## config.mk

```make
export PLATFORM = asap7
export DESIGN_NAME = alu_seq
export DESIGN_NICKNAME = d
export VERILOG_FILES = /design/src/rtl/alu_seq_pkg.sv /design/src/rtl/alu_cmd_fifo.sv /design/src/rtl/alu_seq.sv
export SDC_FILE = /design/constraint.sdc
export NUM_CORES = 1
export LEC_CHECK = 0
export BUFFER_PORTS_ARGS = -buffer_cell BUFx2_ASAP7_75t_R
export CAP_MARGIN = 30
export CORE_AREA = 1 1 24.2 24.4
export CORNER = TC
export DETAILED_ROUTE_END_ITERATION = 10
export DIE_AREA = 0 0 25.2 25.4
export PLACE_DENSITY = 0.69
export SLEW_MARGIN = 15
export SYNTH_ARGS = -nofsm -noshare
export SYNTH_HDL_FRONTEND = slang
export SYNTH_SLANG_ARGS = --single-unit
```

## constraint.sdc

```tcl
# times in ps, capacitances in fF
create_clock -name clk -period 330 [get_ports clk]
set_input_delay 16.5 -clock clk [delete_from_list [all_inputs] [get_ports clk]]
set_output_delay 16.5 -clock clk [all_outputs]
set_load 2 [all_outputs]
```

## src/rtl/alu_seq_pkg.sv

```systemverilog
// Shared types for the ALU command sequencer: op codes, ALU function codes,
// FSM states and the queued command record.
package alu_seq_pkg;

  typedef enum logic [3:0] {
    OP_ADD   = 4'd0,
    OP_SUB   = 4'd1,
    OP_EQ    = 4'd2,
    OP_LT    = 4'd3,
    OP_LE    = 4'd4,
    OP_AND   = 4'd5,
    OP_OR    = 4'd6,
    OP_XOR   = 4'd7,
    OP_PASSA = 4'd8,
    OP_SLL   = 4'd9,
    OP_SRL   = 4'd10,
    OP_SRA   = 4'd11
  } op_e;

  localparam logic [5:0] FN_NONE  = 6'b000000;
  localparam logic [5:0] FN_ADD   = 6'b010000;
  localparam logic [5:0] FN_SUB   = 6'b010001;
  localparam logic [5:0] FN_EQ    = 6'b000010;
  localparam logic [5:0] FN_LT    = 6'b000100;
  localparam logic [5:0] FN_LE    = 6'b000110;
  localparam logic [5:0] FN_AND   = 6'b101000;
  localparam logic [5:0] FN_OR    = 6'b101110;
  localparam logic [5:0] FN_XOR   = 6'b100110;
  localparam logic [5:0] FN_PASSA = 6'b101010;
  localparam logic [5:0] FN_SLL   = 6'b110000;
  localparam logic [5:0] FN_SRL   = 6'b110001;
  localparam logic [5:0] FN_SRA   = 6'b110011;

  typedef enum logic [1:0] {
    ST_IDLE  = 2'd0,
    ST_DRIVE = 2'd1,
    ST_RESP  = 2'd2
  } state_e;

  typedef struct packed {
    logic [3:0]  op;
    logic [31:0] a;
    logic [31:0] b;
    logic        chain;
    logic [3:0]  tag;
  } cmd_t;

  function automatic logic [5:0] op_to_fn(input logic [3:0] op);
    case (op)
      OP_ADD:   return FN_ADD;
      OP_SUB:   return FN_SUB;
      OP_EQ:    return FN_EQ;
      OP_LT:    return FN_LT;
      OP_LE:    return FN_LE;
      OP_AND:   return FN_AND;
      OP_OR:    return FN_OR;
      OP_XOR:   return FN_XOR;
      OP_PASSA: return FN_PASSA;
      OP_SLL:   return FN_SLL;
      OP_SRL:   return FN_SRL;
      OP_SRA:   return FN_SRA;
      default:  return FN_NONE;
    endcase
  endfunction

  function automatic logic op_legal(input logic [3:0] op);
    return op <= 4'd11;
  endfunction

endpackage

```

## src/rtl/alu_cmd_fifo.sv

```systemverilog
// Synchronous command queue; pointers carry one wrap bit so full and empty
// are distinguishable without a separate counter.
module alu_cmd_fifo
  import alu_seq_pkg::*;
#(
  parameter int FIFO_DEPTH = 4
) (
  input  logic clk,
  input  logic rst_n,
  input  logic push,
  input  logic pop,
  input  cmd_t wdata,
  output cmd_t rdata,
  output logic full,
  output logic empty
);
  localparam int AW = $clog2(FIFO_DEPTH);

  cmd_t          mem_q [FIFO_DEPTH];
  logic [AW:0]   wptr_q, wptr_d;
  logic [AW:0]   rptr_q, rptr_d;
  logic          do_push, do_pop;

  assign empty   = (wptr_q == rptr_q);
  assign full    = (wptr_q[AW] != rptr_q[AW]) && (wptr_q[AW-1:0] == rptr_q[AW-1:0]);
  assign do_push = push & ~full;
  assign do_pop  = pop & ~empty;
  assign rdata   = mem_q[rptr_q[AW-1:0]];

  always_comb begin
    wptr_d = do_push ? wptr_q + {{AW{1'b0}}, 1'b1} : wptr_q;
    rptr_d = do_pop  ? rptr_q + {{AW{1'b0}}, 1'b1} : rptr_q;
  end

  always_ff @(posedge clk) begin
    if (!rst_n) begin
      wptr_q <= '0;
      rptr_q <= '0;
    end else begin
      wptr_q <= wptr_d;
      rptr_q <= rptr_d;
    end
  end

  always_ff @(posedge clk) begin
    if (do_push) mem_q[wptr_q[AW-1:0]] <= wdata;
  end

endmodule

```

## src/rtl/alu_seq.sv

```systemverilog
// Command sequencer for an external combinational ALU: queues commands,
// drives one ALU operation per command and returns tagged responses.
module alu_seq
  import alu_seq_pkg::*;
#(
  parameter int FIFO_DEPTH = 4
) (
  input  logic        clk,
  input  logic        rst_n,
  input  logic        cmd_valid,
  output logic        cmd_ready,
  input  logic [3:0]  cmd_op,
  input  logic [31:0] cmd_a,
  input  logic [31:0] cmd_b,
  input  logic        cmd_chain,
  input  logic [3:0]  cmd_tag,
  output logic [31:0] alu_a,
  output logic [31:0] alu_b,
  output logic [5:0]  alu_fn,
  input  logic [31:0] alu_out,
  output logic        rsp_valid,
  input  logic        rsp_ready,
  output logic [31:0] rsp_data,
  output logic [3:0]  rsp_tag,
  output logic        rsp_zero,
  output logic        rsp_err,
  output logic        busy
);
  cmd_t        wr_cmd, head;
  logic        fifo_full, fifo_empty, fifo_push, fifo_pop;
  state_e      state_q;
  logic [31:0] acc_q;
  logic [31:0] alu_a_q, alu_b_q, drv_a_d;
  logic [5:0]  alu_fn_q, drv_fn_d;
  logic        legal_q;
  logic [3:0]  tag_q;
  logic        rsp_valid_q, rsp_zero_q, rsp_err_q;
  logic [31:0] rsp_data_q;
  logic [3:0]  rsp_tag_q;

  assign wr_cmd    = '{op: cmd_op, a: cmd_a, b: cmd_b, chain: cmd_chain, tag: cmd_tag};
  assign cmd_ready = rst_n & ~fifo_full;
  assign fifo_push = cmd_valid & cmd_ready;
  // The head is consumed exactly when the FSM is about to enter DRIVE.
  assign fifo_pop  = ~fifo_empty & ((state_q == ST_IDLE) | ((state_q == ST_RESP) & rsp_ready));

  alu_cmd_fifo #(.FIFO_DEPTH(FIFO_DEPTH)) u_fifo (
    .clk   (clk),
    .rst_n (rst_n),
    .push  (fifo_push),
    .pop   (fifo_pop),
    .wdata (wr_cmd),
    .rdata (head),
    .full  (fifo_full),
    .empty (fifo_empty)
  );

  always_comb begin
    drv_a_d  = head.chain ? acc_q : head.a;
    drv_fn_d = op_to_fn(head.op);
  end

  always_ff @(posedge clk) begin
    if (!rst_n) begin
      state_q     <= ST_IDLE;
      acc_q       <= '0;
      alu_a_q     <= '0;
      alu_b_q     <= '0;
      alu_fn_q    <= '0;
      legal_q     <= 1'b0;
      tag_q       <= '0;
      rsp_valid_q <= 1'b0;
      rsp_data_q  <= '0;
      rsp_tag_q   <= '0;
      rsp_zero_q  <= 1'b0;
      rsp_err_q   <= 1'b0;
    end else begin
      // ALU operands are non-zero only in the cycle following a pop, i.e. DRIVE.
      if (fifo_pop) begin
        alu_a_q  <= drv_a_d;
        alu_b_q  <= head.b;
        alu_fn_q <= drv_fn_d;
        legal_q  <= op_legal(head.op);
        tag_q    <= head.tag;
      end else begin
        alu_a_q  <= '0;
        alu_b_q  <= '0;
        alu_fn_q <= '0;
      end
      case (state_q)
        ST_IDLE: if (fifo_pop) state_q <= ST_DRIVE;
        ST_DRIVE: begin
          rsp_valid_q <= 1'b1;
          rsp_tag_q   <= tag_q;
          state_q     <= ST_RESP;
          if (legal_q) begin
            rsp_data_q <= alu_out;
            rsp_zero_q <= (alu_out == 32'd0);
            rsp_err_q  <= 1'b0;
            acc_q      <= alu_out;
          end else begin
            rsp_data_q <= '0;
            rsp_zero_q <= 1'b1;
            rsp_err_q  <= 1'b1;
          end
        end
        ST_RESP: begin
          if (rsp_ready) begin
            rsp_valid_q <= 1'b0;
            state_q     <= fifo_pop ? ST_DRIVE : ST_IDLE;
          end
        end
        default: state_q <= ST_IDLE;
      endcase
    end
  end

  assign alu_a     = alu_a_q;
  assign alu_b     = alu_b_q;
  assign alu_fn    = alu_fn_q;
  assign rsp_valid = rsp_valid_q;
  assign rsp_data  = rsp_data_q;
  assign rsp_tag   = rsp_tag_q;
  assign rsp_zero  = rsp_zero_q;
  assign rsp_err   = rsp_err_q;
  assign busy      = ~fifo_empty | (state_q != ST_IDLE);

endmodule

```

==> flow_metrics.py, run 1 <==
metrics = {
    "drt": {
        "drt_pre_antenna_iters": 5,
        "drt-vias-per-instance": 6.75,
        "drtAntennaViolNets": 0,
        "drtIter0Drc": 446,
        "dr_total_vias": 19300,
        "post_drt_wl_per_cell_um": 1.95,
        "remaining_drc_errors": 0,
        "wirelength_mm": 5.60,
    },
    "logic_synthesis": {
        "synth_comb_area_leader": "compound AO/OA/AOI/OAI gates",
        "syn_nets": 2137,
        "synth_compound_gate_area_share_pct": 23.6,
        "synth-simple-area-share_pct": 18.4,
        "yosys_register_bits": 448,
        "synth_most_common_cell": "DFFHQNx1_ASAP7_75t_R",
        "synth-main-ff-cell": "DFFHQNx1_ASAP7_75t_R",
        "synth.top_cells.by_count": "DFFHQNx1_ASAP7_75t_R, NOR2x1_ASAP7_75t_R, INVx1_ASAP7_75t_R",
        "syn-cell-area_um2": 276,
        "ys_async_sr_fraction_pct": 0,
        "yosys-top-cells-area": "DFFHQNx1_ASAP7_75t_R, NOR2x1_ASAP7_75t_R, OA211x2_ASAP7_75t_R, AO21x1_ASAP7_75t_R, NAND2x1_ASAP7_75t_R",
        "synth_area_leader": "DFFHQNx1_ASAP7_75t_R",
        "number_of_instances_in_the_synthesized_netlist": 2028,
        "synthesis.area_per_instance_um2": 0.136,
        "synth_adder_area_share_pct": 0,
        "seq_area_frac_synth_pct": 47.3,
        "synth_xor_xnor_area_share_pct": 0.475,
        "synth.yosys.warnings": 1,
        "netlist.area_leader.share_pct": 47.3,
        "number_of_library_cell_types_mapped_by_synthesis": 36,
    },
    "run": {
        "drv.max_cap_violation_count": 0,
    },
    "setup_path": {
        "end_kind": "register",
        "worst_path_largest_cell_delay_ps": 63,
        "critical_path_required_ps": 414,
        "worst_ep_arrival_time_ps": 416,
        "crit_type": "register to register",
        "setup.worst_path.start_class": "register",
        "critical_path.cell_chain": "XNOR2x1 -> NAND3x2 -> AND5x2 -> BUFx24 -> NOR2x1 -> AO21x1 -> BUFx2",
        "worstReg2RegEnd": "u_fifo.mem_q[1][47]",
        "cp_num_buf_inv": 2,
        "cpLargestDelayFamily": "simple AND/OR/NAND/NOR gates",
        "timing.rr.start": "u_fifo.rptr_q[1]",
        "cp_max_fo": 80,
        "regToRegSetupSlack_ps": -1,
        "ff2ff_path_depth": 7,
        "slowest_stage": "DFFHQNx1_ASAP7_75t_R",
        "critical_path.startpoint": "u_fifo.rptr_q[1]",
    },
    "timing": {
        "setup_violations": 5,
        "transition_time_at_the_pin_with_the_least_slew_margin_ps": 234,
        "final_setup_skew_ps": 10.1,
        "finalHoldWorstSlack_ps": 5.74,
        "slew_headroom_pct": 26.8,
        "max_clock_freq_mhz": 3020,
        "portion_of_the_clock_cycle_consumed_by_the_worst_path_in_the_final_layout_pct": 100,
        "final.setup.worst_slack_ps": -1.36,
        "final-max-slew-violation-count": 0,
        "grt_setup_unrepaired": "yes",
        "tns_ps": -4.51,
        "hold_violations": 0,
        "timing.final.crit_period_ps": 331,
    },
    "power_and_ir_drop": {
        "power_per_cell_area_nw_per_um2": 19100,
        "leakagePower_nw": 294,
        "power.ir.vdd_worst_mv": 6.34,
    },
    "layout": {
        "synthToLayoutAreaGrowth_pct": 20.5,
        "drive_above_1_share_pct": 44.9,
        "post_route_insts_no_fill": 2862,
        "n_antenna_cell": 0,
        "design.final.nets": 2781,
    },
    "min_path": {
        "timing.hold.worst_endpoint": "u_fifo.mem_q[0][53]",
        "timing.hold.worst.start": "cmd_a[16]",
        "worstHoldPathType": "primary input to register",
        "hold-path-cell-count": 5,
    },
    "clock_tree": {
        "cts_tree": "done",
        "cts.sinks": 448,
        "h-tree-depth": 1,
        "clk_pin_slew_ps": 17,
        "cts_made_buffers": 25,
        "cts_root_buf": "BUFx8_ASAP7_75t_R",
        "cts-root-to-sink-buffers": 3,
        "latest_clock_arrival_within_the_worst_skew_pair_ps": 96,
    },
    "floorplanning": {
        "die_height_um": 25.4,
        "fp.coreArea_um2": 538,
        "initial_utilization_pct": 51.3,
        "row_count": 86,
        "floorplan.die_area_um2": 640,
        "fp.dieW_um": 25.2,
        "design.portCount": 220,
    },
    "placement": {
        "placed_cells_incl_taps": 2315,
        "place.detailed.hpwl_mm": 3.34,
        "placement.io_buffers": 219,
        "gp_congestion": 0.540,
    },
    "run_status": {
        "failing_checks": "setup timing",
        "outcome": "finished with violations",
    },
    "grt": {
        "vias_in_the_first_global_route": 18300,
        "overflow": 0,
        "pin_count_of_the_biggest_net_entering_global_routing": 113,
        "first_pass_grt_wire_length_mm": 8.90,
        "grt_util_all_layers_pct": 10.3,
    },
}
[worst reg2reg max path, stage by stage (launching register included)]
cell,delay (ps)
DFFHQNx1_ASAP7_75t_R,63
XNOR2x1_ASAP7_75t_R,38
NAND3x2_ASAP7_75t_R,31
AND5x2_ASAP7_75t_R,53
BUFx24_ASAP7_75t_R,36
NOR2x1_ASAP7_75t_R,55
AO21x1_ASAP7_75t_R,25
BUFx2_ASAP7_75t_R,19
[flip-flops by register name, indices dropped and copies added (netlist names), 2 cells and up, named ones only]
name and cells:
u_fifo.mem_q 292, acc_q 32, alu_a 32, alu_b 32, rsp_data 32, alu_fn 6, rsp_tag 4, tag_q 4
u_fifo.rptr_q 3, u_fifo.wptr_q 3, state_q 2
[timing repair]
action                                  4_1_cts  5_1_grt
endpoints found under the hold margin       372       46
hold buffers                                473       24
setup buffers                                 0        5
gates resized for setup                       0        7
endpoints found under the setup margin        0       53
[final cells by class]
| cell class | count | area, um^2 |
|---|---|---|
| Clock buffer | 38 | 9.70 |
| Clock inverter | 7 | 0.933 |
| Fill cell | 2601 | 205 |
| Inverter | 233 | 10.2 |
| Multi-Input combinational cell | 1198 | 118 |
| Sequential cell | 448 | 131 |
| Tap cell | 172 | 5.02 |
| Timing Repair Buffer | 766 | 58.8 |
[through the flow]
step	utilization, %	cell area (um^2)	power (mW)	setup slack [ps]
final	61.9	333	6.37	-1.36
after global routing	61.9	333	6.58	-11.0
after CTS	61.4	330	6.36	5.27
after detailed placement	53.0	285	5.04	19.9
after global placement	53.0	285	5.02	22.7
after floorplan	-	276	4.73	40.5
[cells by family (layout without fill, tap and decap cells)]
group,Yosys count,after routing
buffers and inverters,382,1044
AND/OR/NAND/NOR,565,565
flip-flops,448,448
AO/OA/AOI/OAI,625,625
XOR/XNOR,8,8
[layer usage]
layer | vias to the layer above | track usage (%) | wire length (um)
M1 | 7947 | - | -
M5 | 0 | 1.86 | 129
M4 | 130 | 2.16 | 491
M2 | 10300 | 25.0 | 2300
M7 | - | 0 | 0
M6 | 0 | 0 | 0
M3 | 994 | 20.9 | 2680
[where the power goes]
group / switching, mW / leakage, nW / internal [mW]
logic: 1.02 / 177 / 1.27
clock network: 0.563 / 15.8 / 0.623
registers: 0.359 / 101 / 2.54
total: 1.94 / 294 / 4.43
[worst max-delay path by stage]
stage                                      to  slack, ps  cells past startpoint
after floorplan           u_fifo.mem_q[0][42]         41                      6
after global placement       u_fifo.wptr_q[2]         23                      6
after detailed placement     u_fifo.wptr_q[2]         20                      6
after CTS                 u_fifo.mem_q[1][48]          5                      7
after global routing      u_fifo.mem_q[1][45]        -11                      7
final                     u_fifo.mem_q[1][47]         -1                      7
[cell usage in the layout (no fill, tap or decap), drive strengths merged]
master   Yosys  layout
OR2         36      36
AO221        1       1
XNOR2        5       5
OA21        35      35
NOR3         1       1
BUF        149     804
OA31         1       1
DFFHQN     448     448
CKINVDC      0       1
NOR2       297     297
OR4          5       5
NAND3        2       2
AOI211       4       4
OAI21       35      35
AND2        11      11
XOR2         3       3
OR5          4       4
AND3        10      10
AOI21        2       2
AO32        32      32
AO31         1       1
AND4         3       3
AO21       330     330
NAND2      183     183
INV        233     239
OR3          8       8
AND5         5       5
AO211        3       3
OA211      181     181
No activity file was read; power rests on OpenSTA's default activity.
==> run 2: changes to the inputs <==
--- a/config.mk
+++ b/config.mk
@@ -9,10 +9,11 @@
 export CAP_MARGIN = 30
 export CORE_AREA = 1 1 24.2 24.4
 export CORNER = TC
+export CTS_BUF_LIST = BUFx16f_ASAP7_75t_R
 export DETAILED_ROUTE_END_ITERATION = 10
 export DIE_AREA = 0 0 25.2 25.4
 export PLACE_DENSITY = 0.69
-export SLEW_MARGIN = 15
+export SLEW_MARGIN = 5
 export SYNTH_ARGS = -nofsm -noshare
 export SYNTH_HDL_FRONTEND = slang
 export SYNTH_SLANG_ARGS = --single-unit
==> run 2 against run 1 <==
Design area shrank 2.5%. Via count shrank 2.9%. Non-clock buffer count down 113. Critical path type unchanged. The flow still finishes with violations (setup timing). Total power down 1.0%. Sequential share of layout area rose by 1.0 points. Global-route usage is 0.25 points lower. Largest power group unchanged. Count of clock-buffer cells in the layout is 11 lower. Clock skew fell by 1.2 ps. Sequential power about the same. Flip-flop and latch count unchanged.
==> flow_metrics.py, run 2 (same netlist as run 1, synthesis figures left out) <==
metrics = {
    "timing": {
        "setup_violations": 9,
        "slew_headroom_pct": 25.4,
        "hold_violations": 0,
        "transition_time_at_the_pin_with_the_least_slew_margin_ps": 239,
        "portion_of_the_clock_cycle_consumed_by_the_worst_path_in_the_final_layout_pct": 101,
        "final_setup_skew_ps": 8.88,
        "final.setup.worst_slack_ps": -4.50,
        "timing.final.crit_period_ps": 335,
        "final-max-slew-violation-count": 0,
        "max_clock_freq_mhz": 2990,
    },
    "grt": {
        "first_pass_grt_wire_length_mm": 8.68,
        "vias_in_the_first_global_route": 17600,
        "pin_count_of_the_biggest_net_entering_global_routing": 113,
        "grt_util_all_layers_pct": 10.0,
        "overflow": 0,
    },
    "run": {
        "drv.max_cap_violation_count": 0,
    },
    "setup_path": {
        "critical_path.cell_chain": "XNOR2x1 -> NAND3x2 -> BUFx6f -> AND5x2 -> BUFx10 -> NOR2x1 -> AO21x2",
        "cp_num_buf_inv": 2,
        "cpLargestDelayFamily": "simple AND/OR/NAND/NOR gates",
        "worst_path_largest_cell_delay_ps": 63,
        "critical_path.startpoint": "u_fifo.rptr_q[1]",
        "setup.worst_path.start_class": "register",
        "worst_ep_arrival_time_ps": 403,
        "cp_max_fo": 46,
        "end_kind": "register",
        "timing.rr.start": "u_fifo.rptr_q[1]",
        "slowest_stage": "DFFHQNx1_ASAP7_75t_R",
        "critical_path_required_ps": 398,
        "crit_type": "register to register",
    },
    "placement": {
        "detailedPlace.worstSlack_ps": 19.9,
        "gp_congestion": 0.540,
        "place.detailed.hpwl_mm": 3.34,
        "placement.io_buffers": 219,
    },
    "layout": {
        "drive_above_1_share_pct": 42.3,
        "synthToLayoutAreaGrowth_pct": 17.5,
        "most-common-layout-cells": "BUFx2_ASAP7_75t_R, DFFHQNx1_ASAP7_75t_R, NOR2x1_ASAP7_75t_R",
        "design.final.nets": 2668,
        "largest_reg_flops": 292,
        "n_antenna_cell": 0,
        "mostFrequentLayoutCell": "BUFx2_ASAP7_75t_R",
    },
    "drt": {
        "drt-vias-per-instance": 6.82,
        "dr_total_vias": 18800,
        "remaining_drc_errors": 0,
        "drt_pre_antenna_iters": 4,
        "wirelength_mm": 5.41,
        "drtIter0Drc": 394,
        "post_drt_wl_per_cell_um": 1.97,
        "drtAntennaViolNets": 0,
    },
    "min_path": {
        "timing.hold.worst.start": "cmd_a[5]",
        "worstHoldPathType": "primary input to register",
    },
    "power_and_ir_drop": {
        "leakagePower_nw": 286,
        "report.power.total_mw": 6.31,
        "power.ir.vdd_worst_mv": 5.90,
        "power_per_cell_area_nw_per_um2": 19400,
    },
    "clock_tree": {
        "h-tree-depth": 1,
        "cts-root-to-sink-buffers": 3,
        "cts_root_buf": "BUFx16f_ASAP7_75t_R",
        "latest_clock_arrival_within_the_worst_skew_pair_ps": 79,
        "clk_pin_slew_ps": 17,
        "cts_made_buffers": 25,
        "cts.sinks": 448,
        "cts_tree": "done",
    },
    "floorplanning": {
        "floorplan.die_area_um2": 640,
        "row_count": 86,
        "design.portCount": 220,
        "fp.coreArea_um2": 538,
        "fp.dieW_um": 25.2,
        "initial_utilization_pct": 51.3,
        "die_height_um": 25.4,
    },
    "run_status": {
        "failing_checks": "setup timing",
        "outcome": "finished with violations",
    },
}
[run 2: cell types whose count changed in the layout (fill, tap and decap cells not counted), sizes merged]
| cell | delta |
|---|---|
| BUF | -124 |
| INV | +11 |
[run 2: path summary, 6_finish.rpt]
kind / slack [ps] / depth (start not counted) / endpoint
setup / recovery: -5 / 7 / u_fifo.mem_q[3][32]
hold / removal: 4 / 4 / u_fifo.mem_q[2][42]
setup reg to reg: -5 / 7 / u_fifo.mem_q[3][32]
hold reg to reg: 60 / 1 / rsp_valid
[run 2: repair_timing]
action	4_1_cts	5_1_grt
hold endpoints to repair	370	5
setup endpoints to repair	0	48
resized for setup	0	7
setup buffers	0	6
hold buffers	379	3
[run 2: worst reg2reg max path, stage by stage (launching register included)]
cell	delay (ps)
DFFHQNx1_ASAP7_75t_R	63
XNOR2x1_ASAP7_75t_R	38
NAND3x2_ASAP7_75t_R	31
BUFx6f_ASAP7_75t_R	25
AND5x2_ASAP7_75t_R	48
BUFx10_ASAP7_75t_R	35
NOR2x1_ASAP7_75t_R	58
AO21x2_ASAP7_75t_R	29
[run 2: area by class of cell]
| class | count | area [um^2] |
|---|---|---|
| tap | 172 | 5.02 |
| timing repair buffer | 653 | 50.9 |
| fill | 2661 | 213 |
| multi-input combinational | 1198 | 118 |
| inverter | 233 | 10.2 |
| clock buffer | 27 | 8.66 |
| clock inverter | 18 | 1.50 |
| sequential | 448 | 131 |
[run 2: power breakdown]
part	switching [mW]	internal, mW	leakage, nW
Sequential	0.358	2.54	101
Clock	0.567	0.583	15.1
Combinational	1.01	1.25	170
[run 2: stage by stage]
step	hold WS [ps]	std cells	cell area, um^2	utilization, %	TNS [ps]
detailed placement	46.6	2315	285	53.0	0
floorplan	24.7	2028	276	-	0
global route	0.377	2749	324	60.3	-0.925
CTS	0.0136	2739	323	60.1	0
finish	3.57	2749	324	60.3	-23.6
global placement	46.6	2315	285	53.0	0
[run 2: routing by layer]
layer | up-vias | global-route usage, % | wire length [um] | share of wire (%)
M1 | 7721 | - | - | -
M2 | 9970 | 24.7 | 2270 | 42
M3 | 931 | 20.2 | 2550 | 47
M4 | 139 | 2.10 | 469 | 8.7
M5 | 0 | 1.68 | 124 | 2.3
M6 | 0 | 0 | 0 | 0
M7 | - | 0 | 0 | 0
